File: config.mk
export PLATFORM = ihp-sg13g2
export DESIGN_NAME = lcd_driver
export DESIGN_NICKNAME = d
export VERILOG_FILES = /design/src/rtl/lcd_driver_pkg.sv /design/src/rtl/lcd_char_fifo.sv /design/src/rtl/lcd_driver.sv
export SDC_FILE = /design/constraint.sdc
export NUM_CORES = 1
export LEC_CHECK = 0
export BUFFER_PORTS_ARGS = -buffer_cell sg13g2_buf_2
export CORE_AREA = 24 24 139 142
export DETAILED_ROUTE_END_ITERATION = 7
export DIE_AREA = 0 0 163 166
export GPL_ROUTABILITY_DRIVEN = 0
export PLACE_DENSITY = 0.83
export SLEW_MARGIN = 10
export SYNTH_ARGS = -nofsm -noshare
export SYNTH_HDL_FRONTEND = slang
export SYNTH_SLANG_ARGS = --single-unit
File: constraint.sdc
create_clock -name clk -period 3.25 [get_ports clk]
set_input_delay 0.65 -clock clk [delete_from_list [all_inputs] [get_ports clk]]
set_output_delay 0.65 -clock clk [all_outputs]
set_load 0.01 [all_outputs]
File: src/rtl/lcd_driver_pkg.sv
// Shared definitions for the character LCD driver: panel command bytes,
// controller state encoding, line geometry and the init command table.
package lcd_driver_pkg;

    // Controller states, from power-up through per-byte write handshakes
    typedef enum logic [2:0] {
        PWR_WAIT = 3'd0,
        INIT     = 3'd1,
        IDLE     = 3'd2,
        SETUP    = 3'd3,
        PULSE    = 3'd4,
        WAIT     = 3'd5
    } lcdState_e;

    // HD44780-style command bytes
    localparam logic [7:0] CMD_FUNC_SET = 8'h38;  // 8-bit bus, 2 lines, 5x8 font
    localparam logic [7:0] CMD_DISP_ON  = 8'h0C;  // display on, cursor off
    localparam logic [7:0] CMD_CLEAR    = 8'h01;  // clear display (slow)
    localparam logic [7:0] CMD_ENTRY    = 8'h06;  // increment address, no shift
    localparam logic [7:0] CMD_HOME     = 8'h80;  // DDRAM address 0x00 (line 1)
    localparam logic [7:0] CMD_LINE2    = 8'hC0;  // DDRAM address 0x40 (line 2)

    // Visible characters per line and character FIFO depth
    localparam int unsigned LINE_LEN   = 16;
    localparam int unsigned FIFO_DEPTH = 4;

    // Index of the last command in the init table
    localparam logic [1:0] INIT_LAST = 2'd3;

    // Init command table, issued in index order after power-up
    function automatic logic [7:0] initCmd(input logic [1:0] idx);
        logic [7:0] cmd;
        case (idx)
            2'd0:    cmd = CMD_FUNC_SET;
            2'd1:    cmd = CMD_DISP_ON;
            2'd2:    cmd = CMD_CLEAR;
            default: cmd = CMD_ENTRY;
        endcase
        return cmd;
    endfunction

endpackage

File: src/rtl/lcd_char_fifo.sv
// Small first-word-fall-through FIFO buffering characters between the
// message source and the LCD write sequencer. Pushes into a full FIFO and
// pops from an empty FIFO are ignored.
module lcd_char_fifo
    import lcd_driver_pkg::*;
(
    input  logic       clk,
    input  logic       reset_not,
    input  logic       push_i,
    input  logic [7:0] pushData_i,
    input  logic       pop_i,
    output logic [7:0] popData_o,
    output logic       full_o,
    output logic       empty_o
);

    localparam int unsigned PTR_W = $clog2(FIFO_DEPTH);
    localparam int unsigned CNT_W = PTR_W + 1;

    logic [7:0]       mem_q [FIFO_DEPTH];
    logic [PTR_W-1:0] wrPtr_q;
    logic [PTR_W-1:0] rdPtr_q;
    logic [CNT_W-1:0] count_q;
    logic [CNT_W-1:0] count_d;
    logic             doPush;
    logic             doPop;

    assign full_o    = (count_q == CNT_W'(FIFO_DEPTH));
    assign empty_o   = (count_q == '0);
    assign doPush    = push_i && !full_o;
    assign doPop     = pop_i && !empty_o;
    assign popData_o = mem_q[rdPtr_q];

    // Occupancy: simultaneous push and pop leaves the count unchanged
    always_comb begin
        count_d = count_q;
        case ({doPush, doPop})
            2'b10:   count_d = count_q + CNT_W'(1);
            2'b01:   count_d = count_q - CNT_W'(1);
            default: count_d = count_q;
        endcase
    end

    // Storage and pointers; pointers wrap naturally at the power-of-two depth
    always_ff @(posedge clk or negedge reset_not) begin
        if (!reset_not) begin
            for (int i = 0; i < int'(FIFO_DEPTH); i++) begin
                mem_q[i] <= 8'h00;
            end
            wrPtr_q <= '0;
            rdPtr_q <= '0;
            count_q <= '0;
        end else begin
            if (doPush) begin
                mem_q[wrPtr_q] <= pushData_i;
                wrPtr_q        <= wrPtr_q + PTR_W'(1);
            end
            if (doPop) begin
                rdPtr_q <= rdPtr_q + PTR_W'(1);
            end
            count_q <= count_d;
        end
    end

endmodule

File: src/rtl/lcd_driver.sv
// Character LCD driver: buffers strobed ASCII characters in a small FIFO,
// runs the power-up wait and init command sequence, then writes each
// character to the panel with SETUP/PULSE/WAIT timing and moves the cursor
// to line 2 or back home when a line fills up.
module lcd_driver
    import lcd_driver_pkg::*;
#(
    parameter int unsigned E_PULSE_CYC  = 20,
    parameter int unsigned CMD_WAIT_CYC = 2500,
    parameter int unsigned CLR_WAIT_CYC = 85000,
    parameter int unsigned PWR_WAIT_CYC = 750000
) (
    input  logic       clk,
    input  logic       reset_not,
    input  logic [7:0] lcd_data,
    input  logic       lcd_enable,
    output logic       ready,
    output logic       overflow,
    output logic       LCD_E,
    output logic       LCD_RS,
    output logic       LCD_RW,
    output logic [7:0] LCD_DB
);

    lcdState_e   state_q,      state_d;
    logic [31:0] cnt_q,        cnt_d;
    logic [1:0]  initIdx_q,    initIdx_d;
    logic        initActive_q, initActive_d;
    logic [4:0]  pos_q,        pos_d;
    logic        pend_q,       pend_d;
    logic [7:0]  pendCmd_q,    pendCmd_d;
    logic        rs_q,         rs_d;
    logic [7:0]  db_q,         db_d;
    logic        e_q,          e_d;
    logic        enPrev_q;
    logic        overflow_q;

    logic        strobeEdge;
    logic        fifoPush;
    logic        fifoPop;
    logic        fifoFull;
    logic        fifoEmpty;
    logic [7:0]  fifoData;
    logic [31:0] waitLen;

    // A character arrives on a 0->1 transition of the strobe
    assign strobeEdge = lcd_enable && !enPrev_q;
    assign fifoPush   = strobeEdge && !fifoFull;

    // Clear needs a much longer settle time than any other write
    assign waitLen = (!rs_q && (db_q == CMD_CLEAR)) ? CLR_WAIT_CYC : CMD_WAIT_CYC;

    assign ready    = !fifoFull;
    assign overflow = overflow_q;
    assign LCD_E    = e_q;
    assign LCD_RS   = rs_q;
    assign LCD_RW   = 1'b0;
    assign LCD_DB   = db_q;

    lcd_char_fifo u_fifo (
        .clk        (clk),
        .reset_not  (reset_not),
        .push_i     (fifoPush),
        .pushData_i (lcd_data),
        .pop_i      (fifoPop),
        .popData_o  (fifoData),
        .full_o     (fifoFull),
        .empty_o    (fifoEmpty)
    );

    // Strobe edge detector and sticky drop flag
    always_ff @(posedge clk or negedge reset_not) begin
        if (!reset_not) begin
            enPrev_q   <= 1'b0;
            overflow_q <= 1'b0;
        end else begin
            enPrev_q <= lcd_enable;
            if (strobeEdge && fifoFull) begin
                overflow_q <= 1'b1;
            end
        end
    end

    // Sequencer next state: power-up, init table, then FIFO drain with cursor wrap
    always_comb begin
        state_d      = state_q;
        cnt_d        = cnt_q;
        initIdx_d    = initIdx_q;
        initActive_d = initActive_q;
        pos_d        = pos_q;
        pend_d       = pend_q;
        pendCmd_d    = pendCmd_q;
        rs_d         = rs_q;
        db_d         = db_q;
        fifoPop      = 1'b0;

        case (state_q)
            PWR_WAIT: begin
                if (cnt_q >= PWR_WAIT_CYC - 32'd1) begin
                    state_d      = INIT;
                    cnt_d        = '0;
                    initIdx_d    = '0;
                    initActive_d = 1'b1;
                end else begin
                    cnt_d = cnt_q + 32'd1;
                end
            end

            INIT: begin
                rs_d    = 1'b0;
                db_d    = initCmd(initIdx_q);
                state_d = SETUP;
            end

            IDLE: begin
                if (pend_q) begin
                    rs_d    = 1'b0;
                    db_d    = pendCmd_q;
                    pend_d  = 1'b0;
                    state_d = SETUP;
                end else if (!fifoEmpty) begin
                    fifoPop = 1'b1;
                    rs_d    = 1'b1;
                    db_d    = fifoData;
                    pos_d   = pos_q + 5'd1;
                    if (pos_q == 5'(LINE_LEN - 1)) begin
                        pend_d    = 1'b1;
                        pendCmd_d = CMD_LINE2;
                    end else if (pos_q == 5'(2 * LINE_LEN - 1)) begin
                        pend_d    = 1'b1;
                        pendCmd_d = CMD_HOME;
                    end
                    state_d = SETUP;
                end
            end

            SETUP: begin
                cnt_d   = '0;
                state_d = PULSE;
            end

            PULSE: begin
                if (cnt_q >= E_PULSE_CYC - 32'd1) begin
                    cnt_d   = '0;
                    state_d = WAIT;
                end else begin
                    cnt_d = cnt_q + 32'd1;
                end
            end

            WAIT: begin
                if (cnt_q >= waitLen - 32'd1) begin
                    cnt_d = '0;
                    if (initActive_q && (initIdx_q != INIT_LAST)) begin
                        initIdx_d = initIdx_q + 2'd1;
                        state_d   = INIT;
                    end else begin
                        initActive_d = 1'b0;
                        state_d      = IDLE;
                    end
                end else begin
                    cnt_d = cnt_q + 32'd1;
                end
            end

            default: begin
                state_d = PWR_WAIT;
                cnt_d   = '0;
            end
        endcase

        e_d = (state_d == PULSE);
    end

    // Sequencer registers; reset drops E at once and restarts power-up
    always_ff @(posedge clk or negedge reset_not) begin
        if (!reset_not) begin
            state_q      <= PWR_WAIT;
            cnt_q        <= '0;
            initIdx_q    <= '0;
            initActive_q <= 1'b0;
            pos_q        <= '0;
            pend_q       <= 1'b0;
            pendCmd_q    <= 8'h00;
            rs_q         <= 1'b0;
            db_q         <= 8'h00;
            e_q          <= 1'b0;
        end else begin
            state_q      <= state_d;
            cnt_q        <= cnt_d;
            initIdx_q    <= initIdx_d;
            initActive_q <= initActive_d;
            pos_q        <= pos_d;
            pend_q       <= pend_d;
            pendCmd_q    <= pendCmd_d;
            rs_q         <= rs_d;
            db_q         <= db_d;
            e_q          <= e_d;
        end
    end

endmodule

==> results of run 1 <==
layout make-up:
cell class | count | share of cell area (%)
clock buffer | 17 | 4.74
clock inverter | 11 | 0.724
inverter | 9 | 0.592
multi-input combinational | 265 | 39.0
sequential | 85 | 50.3
tie | 1 | 0.0877
timing repair buffer | 46 | 4.52
flip-flops by register name, indices dropped and copies added, names as in the netlist, 2 cells and up:
signal          cells
state_q             3
u_fifo.count_q      3
u_fifo.rdPtr_q      2
pos_q               5
initIdx_q           2
u_fifo.mem_q       32
LCD_DB              8
cnt_q              20
pendCmd_q           2
u_fifo.wrPtr_q      2
per-layer routing:
layer | vias up | GRT usage [%]
Metal1 | 1506 | -
Metal2 | 1346 | 17.4
Metal3 | 69 | 9.14
Metal4 | 4 | 0
Metal5 | - | 0
path summary, 6_finish.rpt:
check / depth (start not counted) / endpoint / slack (ns)
setup / recovery: 8 / cnt_q[16] / 1.42
hold reg to reg: 1 / pos_q[3] / 0.28
max in group asynchronous: 4 / state_q[1] / 2.00
min in group asynchronous: 1 / u_fifo.mem_q[20] / 0.56
setup reg to reg: 8 / cnt_q[16] / 1.42
hold / removal: 1 / pos_q[3] / 0.28
Yosys cell counts, types with 2 or more instances:
master and instances:
or3_1 3, nand3_1 11, xor2_1 10, nand4_1 2, and2_1 5, nor3_1 8
nor2_2 12, buf_8 4, nand2b_1 13, or4_1 3, a21oi_2 2, o21ai_1 11
and4_1 3, mux2_1 36, inv_1 9, a221oi_1 3, buf_1 14, dfrbpq_1 85
nor2b_1 8, nor4_1 5, mux4_1 8, nor2_1 24, nand2_1 23, a22oi_1 7
or2_1 6, nand3b_1 4, buf_2 7, and3_1 3, a21oi_1 26, a21o_1 4
xnor2_1 18
worst max-delay path, delay by kind of cell, from the launching register on:
kind | cells | cell delay [ns]
flip-flops | 1 | 0.29
AND/OR/NAND/NOR | 4 | 0.72
AO/OA/AOI/OAI | 2 | 0.29
buffers and inverters | 2 | 0.41
kinds of logic after synthesis:
logic type      share of synthesized area [%]
mux                                      12.4
xor+xnor                                 5.24
buf+inv                                  4.56
other cells                            0.0936
simple gates                             17.0
compound gates                           7.09
flops                                    53.7
power groups by stage:
stage | logic, W | clock network (W) | registers, W
floorplan | 0.000231 | 0 | 0.00179
global placement | 0.000268 | 0 | 0.00182
detailed placement | 0.000281 | 0 | 0.00184
CTS | 0.000284 | 0.000662 | 0.00182
global route | 0.000309 | 0.000705 | 0.00184
finish | 0.000281 | 0.000652 | 0.00182
through the flow:
step | power [W] | cell area (um^2) | instances | hold slack [ns]
2_1_floorplan | 0.00202 | 7750 | 386 | 0.260
3_3_place_gp | 0.00209 | 7820 | 406 | 0.269
3_5_place_dp | 0.00212 | 7820 | 406 | 0.273
4_1_cts | 0.00277 | 8280 | 434 | 0.283
5_1_grt | 0.00285 | 8280 | 434 | 0.288
6_report | 0.00275 | 8280 | 434 | 0.279
placed cells by master (no fill, tap or decap), types with 6 or more instances in the layout:
master	instances
xnor2_1	18
nor2_1	24
nand3_1	11
buf_8	16
mux4_1	8
buf_1	24
buf_2	22
nor2_2	12
o21ai_1	11
xor2_1	10
dfrbpq_1	85
or2_1	6
nand2b_1	13
nor3_1	8
a21oi_1	26
nand2_1	23
mux2_1	36
a22oi_1	7
nor2b_1	8
inv_1	20
==> results.sh, run 1 <==
export IMPL_setup_viol=0
export IMPL_max_slew_margin_rel_pct=70.4
export IMPL_drtAntennaViolNets=0
export IMPL_diodes=0
export IMPL_ys_seq_elements=85
export IMPL_cp_slowest_stage_delay_ns=0.29
export IMPL_setup_worst_path_start_class="flop"
export IMPL_hold_viol=0
export IMPL_power_density_nw_per_um2=332
export IMPL_ys_types=40
export IMPL_ir_drop_mv=2.68
export IMPL_antenna_found_initial=0
export IMPL_maxSlewViolCount=0
export IMPL_clock_sinks=85
export IMPL_syn_avg_cell_area_um2=20.1
export IMPL_num_rows=30
export IMPL_status="finished with violations"
export IMPL_path_common_cell="buf_1"
export IMPL_hpwl_um=9110
export IMPL_holdBufCountCts=0
export IMPL_drt_iter0_drc=163
export IMPL_pre_cts_ws_ns=1.22
export IMPL_initial_core_util_pct=59.6
export IMPL_syn_cell_area_um2=7750
export IMPL_vias_per_cell=6.74
export IMPL_grt_pass1_wl_um=19900
export IMPL_synthTopCellsByArea="dfrbpq_1 54%, mux2_1 8.4%, mux4_1 3.9%, xnor2_1 3.4%, a21oi_1 3.0%"
export IMPL_worst_pin_slew_ns=0.743
export IMPL_dieArea_um2=27100
export IMPL_cts_resized=0
export IMPL_nWellTaps=0
export IMPL_worstSetupStartpoint="cnt_q[12]"
export IMPL_io_buffers=22
export IMPL_max_freq_ghz=0.546
export IMPL_root_buffer="buf_4"
export IMPL_first_global_vias=3018
export IMPL_fin_util_pct=63.6
export IMPL_grt_usage_pct=6.42
export IMPL_final_period_utilization_pct=56.3
export IMPL_htree_levels=4
export IMPL_die_height_um=166
export IMPL_ff_latch_area_um2=4160
export IMPL_grt_overflow=0
export IMPL_numCtsBuffers=17
export IMPL_top_layer_used="Metal5"
export IMPL_drv_fanout=1
export IMPL_p_clk_share_pct=23.7
export IMPL_areaGrowthSynthToFinish_pct=6.72
export IMPL_end_kind="flop"
export IMPL_p_switching_w=0.000463
export IMPL_fin_worst_skew_ns=0.00485
export IMPL_violations="fanout limit"
export IMPL_synth_flop_cell="dfrbpq_1"
export IMPL_dr_wl_metal4_um=432
export IMPL_rsz0062_at_grt="false"
export IMPL_internal_power_w=0.00229
export IMPL_slowest_stage="dfrbpq_1"
export IMPL_cts_tree="built"
export IMPL_cts_setup_buffers=0
export IMPL_coreArea_um2=13000
export IMPL_maxCapViolCount=0
export IMPL_yosysSeqAreaShare_pct=53.7
export IMPL_wl_metal2_um=6950
export IMPL_yosys_warnings=1
export IMPL_p_sw_share_pct=16.8
export IMPL_drive_gt1_share_pct=13.8
export IMPL_synth_fp_nets=397
export IMPL_die_x_um=163
export IMPL_cp_data_arrival_time_ns=2.04
export IMPL_post_route_min_period_ns=1.83
export IMPL_required_ns=3.46
export IMPL_hp_class="flop to flop"
export IMPL_post_route_drc_count=0
export IMPL_hp_start="pos_q[3]"
export IMPL_io_pins=24
export IMPL_cts_max_path_buffers=2
export IMPL_synth_top_area_cell="dfrbpq_1"
export IMPL_cp_max_fo=8
export IMPL_multi_input_area_um2=3230
export IMPL_fin_tns_setup_ns=0
export IMPL_grt_max_degree=17
export IMPL_clock_latency_ns=0.34
export IMPL_fin_nets=436
export IMPL_clkTransAtPathRegs_ns=0.03
export IMPL_combPwrFrac_pct=10.2
export IMPL_wl_per_cell_um=28.0
export IMPL_wl_um=12200
export IMPL_critical_path_class="flop to flop"
export IMPL_metal3_length_um=4750
export IMPL_dr_pass1_iters=4
export IMPL_num_vias=2925
export IMPL_synth_top_area_share_pct=53.7
export IMPL_fin_ws_ns=1.42
export IMPL_leakage_nw=354
export IMPL_crit_chain="and3_1, and4_1, a221oi_1, a21o_2, nor3_2, buf_1, buf_1, nor2_2"
export IMPL_r2r_start="cnt_q[12]"
export IMPL_seqPwrFrac_pct=66.1
export IMPL_fill_cells=593
export IMPL_syn_inst=386
(Power assumes the default switching activity.)
==> run 2, diff against run 1 <==
--- a/config.mk
+++ b/config.mk
@@ -5,12 +5,13 @@
 export SDC_FILE = /design/constraint.sdc
 export NUM_CORES = 1
 export LEC_CHECK = 0
+export ABC_AREA = 1
 export BUFFER_PORTS_ARGS = -buffer_cell sg13g2_buf_2
 export CORE_AREA = 24 24 139 142
 export DETAILED_ROUTE_END_ITERATION = 7
 export DIE_AREA = 0 0 163 166
 export GPL_ROUTABILITY_DRIVEN = 0
-export PLACE_DENSITY = 0.83
+export PLACE_DENSITY = 0.82
 export SLEW_MARGIN = 10
 export SYNTH_ARGS = -nofsm -noshare
 export SYNTH_HDL_FRONTEND = slang
==> constraint.sdc (replaced) <==
create_clock -name clk -period 1.7 [get_ports clk]
set_input_delay 0.34 -clock clk [delete_from_list [all_inputs] [get_ports clk]]
set_output_delay 0.34 -clock clk [all_outputs]
set_load 0.01 [all_outputs]
==> run 2 against run 1 <==
  * The flow still finishes with violations (fanout limit)
  * Synthesized cell count increased by 29%
  * Sequential share of layout area is 1.0 points lower
  * Sequential power grew 87%
  * Die area stayed put
  * Clock-buffer cell count unchanged
  * Total power is 88% higher
  * Largest power group unchanged
==> results.sh, run 2 <==
export IMPL_status="finished with violations"
export IMPL_violations="fanout limit"
export IMPL_syn_inst=499
export IMPL_clock_sinks=85
export IMPL_final_cell_mix="89 x nand2_1, 82 x dfrbpq_1, 71 x inv_1, 60 x o21ai_1, 54 x nor2_1"
export IMPL_leakage_nw=330
export IMPL_io_pins=24
export IMPL_numCtsBuffers=17
export IMPL_die_height_um=166
export IMPL_combPwrFrac_pct=9.8
export IMPL_crit_chain="nand2_2, nor2_2, nand3_1, nor4_2, nand3_1, nor2b_2, nand2_2, nor4_2, nor2_1, nor2_1"
export IMPL_stdcell_count=578
export IMPL_initial_core_util_pct=58.3
export IMPL_first_global_vias=3411
export IMPL_cp_data_arrival_time_ns=1.83
export IMPL_cp_slowest_stage_delay_ns=0.24
export IMPL_p_switching_w=0.000973
export IMPL_syn_cell_area_um2=7590
export IMPL_seqPwrFrac_pct=66.0
export IMPL_place_inst=541
export IMPL_cp_max_fo=4
export IMPL_regMostFlops="u_fifo.mem_q"
export IMPL_required_ns=1.92
export IMPL_ys_types=29
export IMPL_power_density_nw_per_um2=611
export IMPL_largest_reg_flops=32
export IMPL_post_route_drc_count=0
export IMPL_clkTransAtPathRegs_ns=0.04
export IMPL_post_route_min_period_ns=1.61
export IMPL_yosys_warnings=1
export IMPL_htree_levels=4
export IMPL_worst_pin_slew_ns=0.271
export IMPL_max_slew_margin_rel_pct=89.2
export IMPL_syn_avg_cell_area_um2=15.2
export IMPL_max_freq_ghz=0.621
export IMPL_final_period_utilization_pct=94.8
export IMPL_slowest_stage="nor4_2"
export IMPL_antenna_found_initial=0
export IMPL_synth_top_area_cell="dfrbpq_1"
export IMPL_fin_nets=580
export IMPL_dr_pass1_iters=4
export IMPL_drt_iter0_drc=205
export IMPL_fin_tns_setup_ns=0
export IMPL_ir_drop_mv=5.81
export IMPL_drive_gt1_share_pct=10.4
export IMPL_end_kind="flop"
export IMPL_hp_class="input port to flop"
export IMPL_yosysSeqAreaShare_pct=54.9
export IMPL_drtAntennaViolNets=0
export IMPL_maxSlewViolCount=0
export IMPL_ys_top_cells_by_count="89 x nand2_1, 85 x dfrbpq_1, 60 x inv_1, 60 x o21ai_1, 54 x nor2_1"
export IMPL_clock_latency_ns=0.34
export IMPL_critical_path_class="flop to flop"
export IMPL_grt_pass1_wl_um=21000
export IMPL_setup_viol=0
export IMPL_synth_flop_cell="dfrbpq_1"
export IMPL_num_rows=30
export IMPL_wl_per_cell_um=22.6
export IMPL_coreArea_um2=13000
export IMPL_synth_most_common_cell="nand2_1"
export IMPL_grt_max_degree=17
export IMPL_dieArea_um2=27100
export IMPL_ys_seq_elements=85
export IMPL_wl_um=13000
export IMPL_diodes=0
export IMPL_internal_power_w=0.00419
export IMPL_nWellTaps=0
export IMPL_setup_worst_path_start_class="flop"
export IMPL_grt_usage_pct=6.67
export IMPL_hpwl_um=9940
export IMPL_areaGrowthSynthToFinish_pct=11.5
export IMPL_maxCapViolCount=0
export IMPL_io_buffers=22
export IMPL_final_common_cell="nand2_1"
export IMPL_die_x_um=163
export IMPL_vias_per_cell=6.29
export IMPL_cts_max_path_buffers=2
export IMPL_fin_worst_skew_ns=0.00403
export IMPL_synthTopCellsByArea="dfrbpq_1 55%, nand2_1 8.5%, o21ai_1 7.2%, nor2_1 5.2%, inv_1 4.3%"
export IMPL_synth_top_area_share_pct=54.9
export IMPL_finalPower_w=0.00517
export IMPL_fin_hold_ws_ns=0.0987
export IMPL_grt_overflow=0
export IMPL_drv_fanout=1
export IMPL_num_vias=3637
export IMPL_hold_viol=0
export IMPL_cts_tree="built"
export IMPL_root_buffer="buf_4"
export IMPL_p_sw_share_pct=18.8
export IMPL_p_clk_share_pct=24.2
export IMPL_synth_fp_nets=510
-- run 2: cell count changes in the layout (fill, tap and decap cells not counted), sizes merged, moves of 6 or more --
cell	previous run	this run
o21ai	11	60
xor2	10	2
nor3	9	26
nor2	36	56
inv	20	72
buf	63	85
mux2	36	0
nand3	11	26
xnor2	18	8
mux4	8	0
or2	6	0
nand2	24	93
nand2b	14	5
-- run 2: routing by layer --
metal / GRT usage [%] / wire [um] / vias to the layer above
Metal1: - / - / 1855
Metal2: 18.3 / 7520 / 1661
Metal3: 9.18 / 5010 / 119
Metal4: 0.131 / 502 / 2
Metal5: 0 / 11 / -
-- run 2: path summary, 6_finish.rpt --
kind | start | endpoint | slack [ns] | cells past startpoint
hold / removal | lcd_enable | enPrev_q | 0.1 | 1
max in group asynchronous | reset_not | u_fifo.mem_q[28] | 0.93 | 3
setup / recovery | cnt_q[1] | cnt_q[19] | 0.09 | 10
setup reg to reg | cnt_q[1] | cnt_q[19] | 0.09 | 10
hold reg to reg | pos_q[4] | pos_q[4] | 0.28 | 1
min in group asynchronous | reset_not | enPrev_q | 0.21 | 1
-- run 2: power by group through the flow --
stage                     Clock [W]  Sequential, W  Combinational [W]
after CTS                   0.00127        0.00340           0.000510
after floorplan                   0        0.00339           0.000354
after global routing        0.00136        0.00343           0.000584
after detailed placement          0        0.00343           0.000503
after global placement            0        0.00342           0.000475
final                       0.00125        0.00341           0.000509
-- run 2: kinds of logic after synthesis --
group | count (synthesis) | synth area share (%)
other cells | 1 | 0.0957
compound gates | 102 | 12.6
buf+inv | 78 | 6.31
simple gates | 223 | 24.2
xor+xnor | 10 | 1.91
flops | 85 | 54.9
-- run 2: cell type report --
class,instances,area [um^2]
clock buffer,17,392
clock inverter,11,59.9
fill,649,4550
inverter,61,337
multi-input combinational,335,2940
sequential,85,4170
tie,1,7.26
timing repair buffer,68,548
-- run 2: repair_timing --
action,CTS,global route
endpoints found under the hold margin,0,0
setup buffers,0,9
endpoints found under the setup margin,0,13
hold buffers,0,0
gates resized for setup,0,5
-- run 2: critical path, delay by kind of cell, from the launching register on --
| kind | cells | cell delay (ns) |
|---|---|---|
| and+or+nand+nor | 10 | 1.29 |
| DFF | 1 | 0.20 |
-- run 2: metrics by stage --
| stage | setup WS [ns] | util [%] | cell area (um^2) |
|---|---|---|---|
| after floorplan | 0.397 | - | 7590 |
| after global routing | -0.0201 | 65.0 | 8460 |
| final | 0.0891 | 65.0 | 8460 |
| after detailed placement | 0.0885 | 60.9 | 7930 |
| after global placement | 0.206 | 60.9 | 7930 |
| after CTS | 0.0697 | 64.4 | 8380 |
==> run 3, diff against run 2 <==
--- a/config.mk
+++ b/config.mk
@@ -7,9 +7,9 @@
 export LEC_CHECK = 0
 export ABC_AREA = 1
 export BUFFER_PORTS_ARGS = -buffer_cell sg13g2_buf_2
-export CORE_AREA = 24 24 139 142
+export CORE_AREA = 18 18 133 136
 export DETAILED_ROUTE_END_ITERATION = 7
-export DIE_AREA = 0 0 163 166
+export DIE_AREA = 0 0 151 154
 export GPL_ROUTABILITY_DRIVEN = 0
 export PLACE_DENSITY = 0.82
 export SLEW_MARGIN = 10
==> run 3 against run 2 <==
  * The flow still finishes with violations (fanout limit)
  * Largest cell class unchanged
  * Utilization rose by 0.38 points
  * Non-clock buffer count grew 7
  * Clock power is essentially flat
  * Highest routed layer is now Metal4
  * Worst hold slack gained 0.0067 ns
  * Sequential cell count did not move
  * Sequential power hardly changed
  * Clock skew is essentially flat
  * Register-to-register slack improved by 0.04 ns
==> results.sh, run 3 (same netlist as run 2, synthesis figures left out) <==
export IMPL_status="finished with violations"
export IMPL_violations="fanout limit"
export IMPL_ir_drop_mv=10.6
export IMPL_regMostFlops="u_fifo.mem_q"
export IMPL_pre_cts_ws_ns=0.106
export IMPL_rsz0062_at_grt="true"
export IMPL_final_cell_mix="89 x nand2_1, 82 x dfrbpq_1, 71 x inv_1, 60 x o21ai_1, 53 x nor2_1"
export IMPL_antenna_found_initial=0
export IMPL_power_density_nw_per_um2=609
export IMPL_cp_max_fo=5
export IMPL_coreArea_um2=13000
export IMPL_drtAntennaViolNets=0
export IMPL_drv_fanout=1
export IMPL_max_slew_margin_rel_pct=87.2
export IMPL_die_height_um=154
export IMPL_clock_latency_ns=0.33
export IMPL_max_freq_ghz=0.636
export IMPL_grt_overflow=0
export IMPL_drive_gt1_share_pct=10.4
export IMPL_initial_core_util_pct=58.3
export IMPL_maxCapViolCount=0
export IMPL_num_vias=3633
export IMPL_areaGrowthSynthToFinish_pct=12.1
export IMPL_clkTransAtPathRegs_ns=0.04
export IMPL_post_route_min_period_ns=1.57
export IMPL_fin_util_pct=65.4
export IMPL_hp_class="input port to flop"
export IMPL_setup_worst_path_start_class="flop"
export IMPL_dr_pass1_iters=5
export IMPL_fin_nets=587
export IMPL_cp_data_arrival_time_ns=1.78
export IMPL_hold_viol=0
export IMPL_die_x_um=151
export IMPL_dieArea_um2=23300
export IMPL_numCtsBuffers=17
export IMPL_first_global_vias=3439
export IMPL_diodes=0
export IMPL_fin_ws_ns=0.127
export IMPL_cts_tree="built"
export IMPL_root_buffer="buf_4"
export IMPL_io_buffers=22
export IMPL_fin_worst_skew_ns=0.00386
export IMPL_largest_reg_flops=32
export IMPL_wl_per_cell_um=22.1
export IMPL_setup_viol=0
export IMPL_grt_max_degree=17
export IMPL_num_rows=30
export IMPL_clock_sinks=85
export IMPL_end_kind="flop"
export IMPL_hpwl_um=9810
export IMPL_cts_max_path_buffers=2
export IMPL_reg2reg_slack_ns=0.13
export IMPL_drt_iter0_drc=270
export IMPL_vias_per_cell=6.21
export IMPL_post_route_drc_count=0
export IMPL_maxSlewViolCount=0
export IMPL_grt_pass1_wl_um=21100
export IMPL_htree_levels=4
export IMPL_leakage_nw=330
export IMPL_grt_usage_pct=7.82
export IMPL_required_ns=1.91
export IMPL_critical_path_class="flop to flop"
export IMPL_final_common_cell="nand2_1"
export IMPL_wl_um=12900
export IMPL_io_pins=24
export IMPL_final_period_utilization_pct=92.5
export IMPL_worst_pin_slew_ns=0.321
export IMPL_nWellTaps=0
==> run 3: cell types whose count changed in the layout (fill, tap and decap cells not counted), sizes merged <==
cell,before,now
buf,85,92
==> run 3: power by group <==
part	switching, W	internal [W]	total [W]
Sequential	0.000157	0.00325	0.00341
Combinational	0.000312	0.000211	0.000522
Clock	0.000516	0.000728	0.00124
==> run 3: path summary, 6_finish.rpt <==
kind                                 start                to  cells after the start
worst max-delay path              cnt_q[1]         cnt_q[18]                     10
worst min-delay path            lcd_enable          enPrev_q                      1
min in group asynchronous        reset_not  u_fifo.mem_q[22]                      1
worst max register to register    cnt_q[1]         cnt_q[18]                     10
worst min register to register    pos_q[4]          pos_q[4]                      1
max in group asynchronous        reset_not  u_fifo.mem_q[29]                      3
==> run 3: metrics by stage <==
step / instance area [um^2] / hold slack [ns] / std cells / total power, W / setup TNS, ns
2_1_floorplan: 7590 / 0.257 / 499 / 0.00374 / 0
3_3_place_gp: 7920 / 0.269 / 540 / 0.00390 / 0
3_5_place_dp: 7920 / 0.273 / 540 / 0.00395 / 0
4_1_cts: 8370 / 0.0923 / 568 / 0.00519 / 0
5_1_grt: 8510 / 0.0653 / 585 / 0.00538 / -0.0247
6_report: 8510 / 0.105 / 585 / 0.00518 / 0
==> run 3: area by class of cell <==
cell class,instances,area (um^2)
fill,636,4500
sequential,85,4170
multi-input combinational,335,2940
timing repair buffer,75,601
clock buffer,17,392
inverter,61,337
clock inverter,11,59.9
tie,1,7.26
==> run 3: layer usage <==
layer,part of all wire (%),vias up,routed length (um),track usage (%)
Metal4,5.3,0,687,0
Metal2,57,1644,7360,21.9
Metal1,-,1869,-,-
Metal3,38,120,4860,10.5
Metal5,0,-,0,0
==> run 3: what timing repair did <==
action | 4_1_cts | 5_1_grt
setup buffers | 0 | 17
hold buffers | 0 | 0
endpoints found under the setup margin | 0 | 11
resized for setup | 0 | 4
==> run 3: critical path: stages (launching register included) <==
cell,delay (ns)
dfrbpq_2,0.20
nand2_2,0.07
nor2_2,0.11
nand3_1,0.16
nor4_2,0.20
nand3_1,0.20
nor2b_2,0.11
nand2_2,0.10
nor4_2,0.17
buf_1,0.10
nor3_1,0.04
